==> src/rtl/mos6502_bus_responder.sv <==
// Bus-side partner of the 6502 core: RAM, interval timer, reset vector, RDY wait states,
// level IRQ from the timer and a synchronised, edge-detected NMI push button.
module mos6502_bus_responder #(
    parameter int          RAM_AW      = 5,
    parameter int          WAIT_STATES = 1,
    parameter logic [15:0] RESET_VEC   = 16'h0200
) (
    input  logic        CLK,
    input  logic        RST,
    input  logic [15:0] ADDRESS,
    input  logic        RW,
    input  logic [7:0]  DATA_OUT,
    output logic [7:0]  DATA_IN,
    output logic        RDY,
    output logic        IRQ,
    output logic        NMI,
    input  logic        NMI_BTN
);
    localparam int         RAM_DEPTH = 1 << RAM_AW;
    localparam logic [3:0] WS        = 4'(WAIT_STATES);
    localparam logic       ZERO_WAIT = (WAIT_STATES == 0);

    typedef enum logic {ST_IDLE, ST_WAIT} state_t;

    state_t            state_r;
    logic [3:0]        cnt_r;
    logic [15:0]       addr_r;
    logic              rw_r;
    logic [7:0]        ram_r [RAM_DEPTH];
    logic [7:0]        tload_r;
    logic [1:0]        ctrl_r;
    logic              pending_r;
    logic [7:0]        counter_r;
    logic              sync1_r;
    logic              sync2_r;
    logic              prev_r;

    logic [15:0]       acc_addr_s;
    logic              acc_rw_s;
    logic              commit_s;
    logic              wr_s;
    logic              ram_sel_s;
    logic [RAM_AW-1:0] ram_idx_s;
    logic [7:0]        rdata_s;
    logic              expire_s;

    // Zero-wait accesses commit on the latching edge, so they decode the live bus.
    assign acc_addr_s = ZERO_WAIT ? ADDRESS : addr_r;
    assign acc_rw_s   = ZERO_WAIT ? RW : rw_r;
    assign commit_s   = (state_r == ST_IDLE) ? ZERO_WAIT : (cnt_r == 4'd1);
    assign wr_s       = commit_s & ~acc_rw_s;
    assign ram_sel_s  = ((acc_addr_s >> RAM_AW) == 16'd0);
    assign ram_idx_s  = acc_addr_s[RAM_AW-1:0];
    assign expire_s   = ctrl_r[0] & (counter_r == 8'd0);

    // Read-data mux over the address map.
    always_comb begin
        rdata_s = 8'hFF;
        if (ram_sel_s) begin
            rdata_s = ram_r[ram_idx_s];
        end else begin
            case (acc_addr_s)
                16'hFF00: rdata_s = tload_r;
                16'hFF01: rdata_s = {6'b000000, ctrl_r};
                16'hFF02: rdata_s = {7'b0000000, pending_r};
                16'hFFFC: rdata_s = RESET_VEC[7:0];
                16'hFFFD: rdata_s = RESET_VEC[15:8];
                default:  rdata_s = 8'hFF;
            endcase
        end
    end

    // RAM array, intentionally not cleared by reset.
    always_ff @(posedge CLK) begin
        if (wr_s && ram_sel_s) begin
            ram_r[ram_idx_s] <= DATA_OUT;
        end
    end

    // Access FSM: latch in IDLE, count wait states, commit and release RDY.
    always_ff @(posedge CLK or posedge RST) begin
        if (RST) begin
            state_r <= ST_IDLE;
            cnt_r   <= 4'd0;
            addr_r  <= 16'h0000;
            rw_r    <= 1'b1;
            DATA_IN <= 8'h00;
            RDY     <= 1'b1;
        end else begin
            case (state_r)
                ST_IDLE: begin
                    addr_r <= ADDRESS;
                    rw_r   <= RW;
                    cnt_r  <= WS;
                    if (!ZERO_WAIT) begin
                        RDY     <= 1'b0;
                        state_r <= ST_WAIT;
                    end else begin
                        RDY <= 1'b1;
                    end
                end
                ST_WAIT: begin
                    cnt_r <= cnt_r - 4'd1;
                    if (cnt_r == 4'd1) begin
                        RDY     <= 1'b1;
                        state_r <= ST_IDLE;
                    end
                end
                default: begin
                    RDY     <= 1'b1;
                    state_r <= ST_IDLE;
                end
            endcase
            if (commit_s && acc_rw_s) begin
                DATA_IN <= rdata_s;
            end
        end
    end

    // Timer registers; expiry beats W1C, and a TLOAD write overrides the reload.
    always_ff @(posedge CLK or posedge RST) begin
        if (RST) begin
            tload_r   <= 8'h00;
            ctrl_r    <= 2'b00;
            pending_r <= 1'b0;
            counter_r <= 8'h00;
            IRQ       <= 1'b0;
        end else begin
            if (ctrl_r[0]) begin
                counter_r <= expire_s ? tload_r : (counter_r - 8'd1);
            end
            if (expire_s) begin
                pending_r <= 1'b1;
            end else if (wr_s && (acc_addr_s == 16'hFF02) && DATA_OUT[0]) begin
                pending_r <= 1'b0;
            end
            if (wr_s) begin
                case (acc_addr_s)
                    16'hFF00: begin
                        tload_r   <= DATA_OUT;
                        counter_r <= DATA_OUT;
                    end
                    16'hFF01: ctrl_r <= DATA_OUT[1:0];
                    default:  ;
                endcase
            end
            IRQ <= pending_r & ctrl_r[1];
        end
    end

    // NMI button synchroniser and rising-edge one-shot.
    always_ff @(posedge CLK or posedge RST) begin
        if (RST) begin
            sync1_r <= 1'b0;
            sync2_r <= 1'b0;
            prev_r  <= 1'b0;
            NMI     <= 1'b0;
        end else begin
            sync1_r <= NMI_BTN;
            sync2_r <= sync1_r;
            prev_r  <= sync2_r;
            NMI     <= sync2_r & ~prev_r;
        end
    end
endmodule

==> config.mk <==
export PLATFORM = ihp-sg13g2
export DESIGN_NAME = mos6502_bus_responder
export DESIGN_NICKNAME = d
export VERILOG_FILES = /design/src/rtl/mos6502_bus_responder.sv
export SDC_FILE = /design/constraint.sdc
export NUM_CORES = 1
export LEC_CHECK = 0
export BUFFER_PORTS_ARGS = -buffer_cell sg13g2_buf_4
export CAP_MARGIN = 20
export CORE_AREA = 20 20 280 283
export CTS_CLUSTER_DIAMETER = 60
export CTS_CLUSTER_SIZE = 4
export DETAILED_ROUTE_END_ITERATION = 8
export DIE_AREA = 0 0 300 303
export SLEW_MARGIN = 20
export SYNTH_ARGS = -nofsm -noshare
export SYNTH_HDL_FRONTEND = slang
export SYNTH_SLANG_ARGS = --single-unit
==> constraint.sdc <==
create_clock -name CLK -period 2.1 [get_ports CLK]
set_input_delay 0.42 -clock CLK [delete_from_list [all_inputs] [get_ports CLK]]
set_output_delay 0.42 -clock CLK [all_outputs]
set_load 0.005 [all_outputs]
==> metrics.md, run 1 <==
| Metric | Value |
|---|---|
| Commonest cells after routing, fill and taps aside | dfrbpq_1, mux2_1, tiehi |
| Violated checks | max-fanout violations |
| DR iter-0 viols | 425 |
| DRC Markers | 0 |
| CTS resizes | 0 |
| Fin. max-slew vios | 0 |
| WS Path Type | flop to flop |
| Hold Buf Count CTS | 0 |
| Die height | 303 um |
| Vias per cell | 6.18 |
| Max cap viols | 0 |
| Area grow syn2layout | 23.8% |
| Hold Path Origin | NMI_BTN |
| Ant. Diodes | 0 |
| Worst-path clk slew | 0.02 ns |
| Row count | 68 |
| Final RePlAce weighted congestion | 0.465 |
| Final Skew | 0.00855 ns |
| Top Ports | 39 |
| GR Overflow Total | 0 |
| Final hold slack | 0.111 ns |
| Fmax achieved | 529 MHz |
| PwrDens | 546 nW/um^2 |
| Die Wd | 300 um |
| Commonest non-fill, non-tap cell in the layout | dfrbpq_1 |
| Routed wl Metal3 | 23300 um |
| Post-route minimum period | 1.89 ns |
| Wire length on Metal4 | 1270 um |
| DR WL/cell | 34.8 um |
| Least-Margin Pin Slew | 0.396 ns |
| First-pass GRT wire length | 75600 um |
| Vias | 8964 |
| Postcts setup bufs | 0 |
| Worst-skew pair later-pin latency | 0.40 ns |
| Root buffer cell | buf_8 |
| CP max FO | 8 |
| Num CTS Buffers | 95 |
| Setup TNS | 0 ns |
| CTS tree | built |
| Pre-antenna DRT Iters | 4 |
| Final hold violations | 0 |
| Syn Inst Count | 1059 |
| RSZ-0062 raised after global routing | false |
| Port Buffers | 38 |
| Static leakage | 2390 nW |
| Worst EP arrival | 2.16 ns |
| Slew HR | 0.842 |
| Maximum vdd drop | 0.0107 V |
| Avg Cell Area, Syn | 25.3 sq um |
| Synth Register Bits | 311 |
| Die ar. | 90900 sq um |
| R2r endpoint | ram_r[13][4]$_DFFE_PP_ |
| Clock sink count | 311 |
| Total Routing Usage GR | 0.0729 |
| Top-area cell type share of the netlist area | 0.570 |
| Seq/Total Area, Yosys | 0.570 |
| Worst flop-to-flop path startpoint | acc_addr_s[0]$_DFFE_PP0N_ |
| Status | finished with violations |
| Worst Reg-to-Reg Cells | 5 |
| Nets | 1477 |
| Synth warn | 1 |
| Biggest area consumer among synthesized cells | dfrbpq_1 |
| Clock Path Buffers | 3 |
| Final period util | 0.900 |
| Synth cell types | 38 |
| H-tree depth | 4 |
| Post-route ant nets | 0 |
| Hold EP | sync1_r$_DFF_PP0_ |
| R2R Setup Slk | 0.21 ns |
| Crit. End Element | flop |
| Ratio of cells with drive above 1 in the final layout | 0.121 |
| Max-fanout violation count | 1 |
| Top post-synthesis cells by area | dfrbpq_1, mux2_1, mux4_1 |
| Min-Delay Path Depth | 1 |
| Final HPWL DP | 36400 um |
| Final setup fails | 0 |
| Hold Crit Class | input pin to flop |
| Core Region | 66700 sq um |
| DRT Wirelength | 50400 um |
| Critical Path RT | 2.37 ns |
| Cell Area, Synth | 26700 sq um |
| WL Metal2 | 25800 um |
| Vias in the first global route | 9792 |
| Initial antenna violation count | 0 |
| Worst Setup Start Kind | flop |
| Initial core utilization | 0.401 |
| Largest net degree at the start of global routing | 17 |
| Tapcells | 0 |
==> where the power goes <==
group | switching [W] | total (W) | internal [W]
sequential | 0.000127 | 0.00829 | 0.00816
combinational | 0.000382 | 0.000760 | 0.000378
clock | 0.00240 | 0.00905 | 0.00664
==> synth_stat cells <==
cell      instances
nand2b_1          9
and4_1            1
nor2b_2           1
nand2_1          42
and3_1            5
a221oi_1         11
o21ai_1          26
nor4_1            4
and2_1           19
nand3_1          15
a22oi_1          14
or4_1             2
nor2_2            1
nand3b_1          2
buf_2            19
mux2_1          303
tiehi             1
buf_1            47
xnor2_1           2
and3_2            1
or2_1             4
nor3_2            2
nand2_2          10
nor2_1           27
and4_2            1
a21oi_1          23
nor4_2            1
nor3_1           11
xor2_1            1
inv_1            16
nand4_1           7
nor2b_1          15
or3_1             3
buf_4            31
and2_2            1
dfrbpq_1        311
mux4_1           57
buf_8            13
==> cell type report <==
| type | instances | area [sq um] |
|---|---|---|
| clock inverters | 1 | 5.44 |
| tie cells | 256 | 1860 |
| inverters | 16 | 87.1 |
| flip-flops and latches | 311 | 15200 |
| multi-input cells | 621 | 10100 |
| clock buffers | 97 | 4380 |
| fillers | 3494 | 33600 |
| repair buffers | 148 | 1410 |
==> worst max-delay path, stage by stage (launching register included) <==
cell	delay [ns]
dfrbpq_1	0.31
buf_1	0.19
nor2b_1	0.24
and2_1	0.36
nand2_1	0.44
mux2_1	0.22
==> sequential cells by signal, indices dropped and copies added (netlist names) <==
name and count:
DATA_IN 8, counter_r 8, IRQ 1, tload_r 8
sync1_r 1, ctrl_r 2, acc_rw_s 1, acc_addr_s 16
RDY 1, sync2_r 1, NMI 1, pending_r 1
prev_r 1, ram_r 256, cnt_r 4, state_r 1
==> how the worst max path moves through the flow <==
stage,startpoint,endpoint
CTS,acc_addr_s[0]$_DFFE_PP0N_,ram_r[13][4]$_DFFE_PP_
global placement,acc_addr_s[9]$_DFFE_PP0N_,ram_r[13][4]$_DFFE_PP_
finish,acc_addr_s[0]$_DFFE_PP0N_,ram_r[13][4]$_DFFE_PP_
global route,acc_addr_s[0]$_DFFE_PP0N_,ram_r[13][4]$_DFFE_PP_
detailed placement,acc_addr_s[0]$_DFFE_PP0N_,ram_r[13][3]$_DFFE_PP_
floorplan,RST,DATA_IN[0]$_DFFE_PP0P_
==> per-layer routing <==
| metal | vias up | part of all wire | global-route usage |
|---|---|---|---|
| Metal4 | 2 | 0.025 | 0 |
| Metal3 | 144 | 0.46 | 0.123 |
| Metal5 | - | 0.000060 | 0 |
| Metal1 | 4662 | - | - |
| Metal2 | 4156 | 0.51 | 0.173 |
==> per-stage QoR <==
stage                     setup WS (ns)  cells  utilization  cell area, sq um  total power, W
after global placement            0.244   1352        0.431             28700         0.00907
after global routing             0.0730   1450        0.496             33100          0.0185
after CTS                         0.213   1450        0.496             33100          0.0181
after detailed placement          0.237   1352        0.431             28700         0.00909
final                             0.210   1450        0.496             33100          0.0181
after floorplan                   0.509   1314            -             28600         0.00884
==> cell families (layout without fill, tap and decap cells) <==
group	count (synthesis)	in the layout	share of synthesized area
simple gates	184	184	0.0628
buf+inv	126	262	0.0507
other cells	1	256	0.000271
mux	360	360	0.287
compound gates	74	74	0.0283
flops	311	311	0.570
xor+xnor	3	3	0.00163
Note: power is estimated with default switching activity, not from simulation.
==> run 2, diff against run 1 <==
CORE_AREA = 20 20 244 247   (was 20 20 280 283)
DIE_AREA = 0 0 264 267   (was 0 0 300 303)
PLACE_DENSITY = 0.73   (was default)
clock period = 2.3 ns   (was 2.1 ns; I/O delays follow)
==> metrics.md, run 2 (synthesized netlist as in run 1, its figures left out) <==
| Metric | Value |
|---|---|
| Final Skew | 0.0217 ns |
| GR Overflow Total | 0 |
| Post-route minimum period | 1.88 ns |
| Setup TNS | 0 ns |
| Num CTS Buffers | 95 |
| Area grow syn2layout | 23.8% |
| Largest reg by FF count | ram_r |
| Pre-antenna DRT Iters | 5 |
| RSZ-0062 raised after global routing | false |
| PwrDens | 498 nW/um^2 |
| Postcts setup bufs | 0 |
| CTS tree | built |
| Multi-input logic area | 10100 sq um |
| Worst-skew pair later-pin latency | 0.40 ns |
| WS Path Type | flop to flop |
| Violated checks | max-fanout violations |
| DR WL/cell | 33.1 um |
| Fillers | 2095 |
| CP max stage delay | 0.42 ns |
| Hold Buf Count CTS | 0 |
| Ratio of cells with drive above 1 in the final layout | 0.113 |
| Logic pwr share | 0.042 |
| Port Buffers | 38 |
| Final period util | 0.816 |
| Worst Setup Start Kind | flop |
| Sequential fraction of design power | 0.459 |
| DRT Wirelength | 47900 um |
| Most used cell, CP | and2_1 |
| Post-route ant nets | 0 |
| DR iter-0 viols | 435 |
| Clock share of power | 0.499 |
| Vias | 9012 |
| Die height | 267 um |
| Nets | 1475 |
| Initial antenna violation count | 0 |
| Row count | 59 |
| Max cap viols | 0 |
| Die Wd | 264 um |
| Least-Margin Pin Slew | 0.388 ns |
| Post-placement cell count | 1350 |
| Hold Crit Class | input pin to flop |
| Static leakage | 1360 nW |
| Fin. max-slew vios | 0 |
| Commonest cells after routing, fill and taps aside | dfrbpq_1, mux2_1, tiehi |
| Clock Path Buffers | 3 |
| Tot Pwr | 0.0165 W |
| Tapcells | 0 |
| Worst path slowest cell | nand2_1 |
| Total Routing Usage GR | 0.0894 |
| Switching share of power | 0.160 |
| Final hold violations | 0 |
| Worst EP arrival | 2.14 ns |
| Maximum vdd drop | 0.00960 V |
| Worst-path clk slew | 0.02 ns |
| Root buffer cell | buf_8 |
| Final Non-Filler Cells | 1448 |
| Slew HR | 0.845 |
| Final setup fails | 0 |
| Die ar. | 70500 sq um |
| CP max FO | 8 |
| Initial core utilization | 0.536 |
| CTS resizes | 0 |
| Vias per cell | 6.22 |
| Internal power | 0.0139 W |
| Sequential Area | 15200 sq um |
| H-tree depth | 4 |
| Final RePlAce weighted congestion | 0.472 |
| Core Region | 49900 sq um |
| Switching Power | 0.00264 W |
| Commonest non-fill, non-tap cell in the layout | dfrbpq_1 |
| Crit. End Element | flop |
| Clock sink count | 311 |
| Final HPWL DP | 34500 um |
| Max-fanout violation count | 1 |
| Largest register FFs | 256 |
| Crit path cell chain | nor4_1 > and2_1 > and4_2 > and2_1 > nand2_1 > mux2_1 |
| Largest net degree at the start of global routing | 17 |
| Status | finished with violations |
| Top Ports | 39 |
| DRC Markers | 0 |
| Ant. Diodes | 0 |
| Critical Path RT | 2.57 ns |
| First-pass GRT wire length | 72500 um |
| Fmax achieved | 533 MHz |
| Vias in the first global route | 9768 |
==> run 2: worst max-delay path, delay by kind of cell, from the launching register on <==
kind / cells / cell delay (ns)
simple gates: 5 / 1.34
mux: 1 / 0.21
flops: 1 / 0.19
==> run 2: cell type report <==
type / instances / share of cell area
tie cells: 256 / 0.0561
flip-flops and latches: 311 / 0.460
repair buffers: 146 / 0.0422
inverters: 16 / 0.00263
clock buffers: 97 / 0.132
multi-input cells: 621 / 0.307
clock inverters: 1 / 0.000164
==> run 2: worst paths after layout <==
check,start,endpoint,slack (ns),depth (start not counted)
max,acc_addr_s[9]$_DFFE_PP0N_,ram_r[6][0]$_DFFE_PP_,0.42,6
max in group asynchronous,RST,acc_addr_s[3]$_DFFE_PP0N_,1.34,4
min reg2reg,sync1_r$_DFF_PP0_,sync2_r$_DFF_PP0_,0.19,0
min in group asynchronous,RST,state_r$_DFF_PP0_,0.41,2
min,NMI_BTN,sync1_r$_DFF_PP0_,0.15,1
max reg2reg,acc_addr_s[9]$_DFFE_PP0N_,ram_r[6][0]$_DFFE_PP_,0.42,6
==> run 2: power by group through the flow <==
stage / logic (W) / clock network, W / registers [W]
after global routing: 0.000754 / 0.00853 / 0.00759
after CTS: 0.000681 / 0.00829 / 0.00757
final: 0.000690 / 0.00824 / 0.00757
after detailed placement: 0.000675 / 0 / 0.00761
after global placement: 0.000666 / 0 / 0.00760
after floorplan: 0.000513 / 0 / 0.00756
==> run 2: metal layers <==
metal	vias up	global-route usage	wire length (um)
Metal1	4655	-	-
Metal2	4169	0.214	24700
Metal3	186	0.149	21800
Metal4	2	0	1330
Metal5	-	0	13
==> run 2: through the flow <==
step,hold WS [ns],instance area (sq um),util,setup WS [ns]
3_5_place_dp,0.185,28700,0.576,0.481
2_1_floorplan,0.184,28600,-,0.669
5_1_grt,0.0901,33100,0.664,0.283
4_1_cts,0.104,33100,0.664,0.425
3_3_place_gp,0.186,28700,0.576,0.509
6_report,0.151,33100,0.664,0.424
==> run 3, diff against run 2 <==
clock period = 1.8 ns   (was 2.3 ns; I/O delays follow)
==> metrics.md, run 3 (synthesized netlist as in run 1, its figures left out) <==
| Metric | Value |
|---|---|
| Die height | 267 um |
| Largest net degree at the start of global routing | 17 |
| Worst EP arrival | 1.95 ns |
| Nets | 1506 |
| Clock sink count | 311 |
| Worst-skew pair later-pin latency | 0.40 ns |
| Hold Buf Count CTS | 0 |
| Clock Path Buffers | 3 |
| Setup TNS | 0 ns |
| Crit. End Element | flop |
| Commonest cells after routing, fill and taps aside | dfrbpq_1, mux2_1, tiehi |
| Final HPWL DP | 35200 um |
| DRC Markers | 0 |
| DR WL/cell | 33.3 um |
| Ratio of cells with drive above 1 in the final layout | 0.134 |
| Static leakage | 1340 nW |
| Root buffer cell | buf_8 |
| Slew HR | 0.857 |
| Fin. max-slew vios | 0 |
| Pre-antenna DRT Iters | 4 |
| Initial core utilization | 0.536 |
| Critical Path RT | 2.07 ns |
| Worst-path clk slew | 0.02 ns |
| Post-route minimum period | 1.68 ns |
| Final Skew | 0.0214 ns |
| Initial antenna violation count | 0 |
| CTS tree | built |
| Status | finished with violations |
| Commonest non-fill, non-tap cell in the layout | dfrbpq_1 |
| RSZ-0062 raised after global routing | false |
| Total Routing Usage GR | 0.0925 |
| Top Ports | 39 |
| Final period util | 0.934 |
| GR Overflow Total | 0 |
| Largest register FFs | 256 |
| DR iter-0 viols | 384 |
| Core Region | 49900 sq um |
| Maximum vdd drop | 0.0116 V |
| Largest reg by FF count | ram_r |
| Fmax achieved | 595 MHz |
| Worst Setup Start Kind | flop |
| Placed Area | 29100 sq um |
| Util after Layout | 0.673 |
| Area grow syn2layout | 25.5% |
| Violated checks | max-fanout violations |
| Die ar. | 70500 sq um |
| Row count | 59 |
| Die Wd | 264 um |
| Final setup fails | 0 |
| H-tree depth | 4 |
| Final RePlAce weighted congestion | 0.476 |
| Vias | 9072 |
| DRT Wirelength | 49300 um |
| Max-fanout violation count | 1 |
| Vias per cell | 6.13 |
| WS Path Type | flop to flop |
| First-pass GRT wire length | 75000 um |
| Final hold violations | 0 |
| CP max FO | 8 |
| Ant. Diodes | 0 |
| Hold Crit Class | input pin to flop |
| Least-Margin Pin Slew | 0.360 ns |
| Num CTS Buffers | 95 |
| Place WS | 0.0564 ns |
| Vias in the first global route | 10000 |
| Fin area | 33600 sq um |
| Min setup slack post-route | 0.119 ns |
| Tapcells | 0 |
| PwrDens | 630 nW/um^2 |
| Post-route ant nets | 0 |
| Max cap viols | 0 |
| Port Buffers | 38 |
run 3: cell types whose count changed in the layout (fill, tap and decap cells not counted):
cell    delta
and2_2     +1
nor4_2     +2
nor4_1     -2
buf_8      +9
buf_4      +4
and2_1     -1
buf_2     +19
buf_1      -1
run 3: worst paths after layout:
| path | startpoint | endpoint | cells after the start | slack [ns] |
|---|---|---|---|---|
| worst max register to register | acc_addr_s[10]$_DFFE_PP0N_ | ram_r[15][0]$_DFFE_PP_ | 7 | 0.12 |
| worst min-delay path | NMI_BTN | sync1_r$_DFF_PP0_ | 1 | 0.06 |
| min in group asynchronous | RST | prev_r$_DFF_PP0_ | 2 | 0.36 |
| max in group asynchronous | RST | counter_r[5]$_DFF_PP0_ | 4 | 0.98 |
| worst max-delay path | acc_addr_s[10]$_DFFE_PP0N_ | ram_r[15][0]$_DFFE_PP_ | 7 | 0.12 |
| worst min register to register | sync1_r$_DFF_PP0_ | sync2_r$_DFF_PP0_ | 0 | 0.20 |
run 3: metal layers:
layer	GRT usage	wire length, um
Metal3	0.153	22300
Metal4	0.00151	856
Metal5	0	0
Metal2	0.222	26100
run 3: final cells by class:
type,instances,area (sq um)
flip-flops and latches,311,15200
inverters,16,87.1
repair buffers,177,1830
clock inverters,1,5.44
multi-input cells,621,10200
fillers,2038,16300
tie cells,256,1860
clock buffers,97,4380
run 3: through the flow:
stage / instances / hold WS, ns / power, W
finish: 1479 / 0.0586 / 0.0212
global route: 1479 / 0.0219 / 0.0216
CTS: 1478 / 0.00836 / 0.0212
detailed placement: 1380 / 0.196 / 0.0106
global placement: 1380 / 0.185 / 0.0106
floorplan: 1314 / 0.184 / 0.0103
run 3: repair_timing:
item,CTS,global route
gates resized for setup,0,4
setup buffers,0,1
endpoints found under the setup margin,0,124
run 3: power breakdown:
| part | switching (W) | internal, W |
|---|---|---|
| sequential | 0.000150 | 0.00953 |
| clock | 0.00282 | 0.00775 |
| combinational | 0.000454 | 0.000458 |
run 3: worst max-delay path, stage by stage, from the launching register on:
cell and delay, ns:
dfrbpq_1 0.20, nor4_2 0.20, and2_1 0.13, and4_2 0.23, and3_2 0.22, buf_2 0.16
nand2_2 0.22, mux2_1 0.20
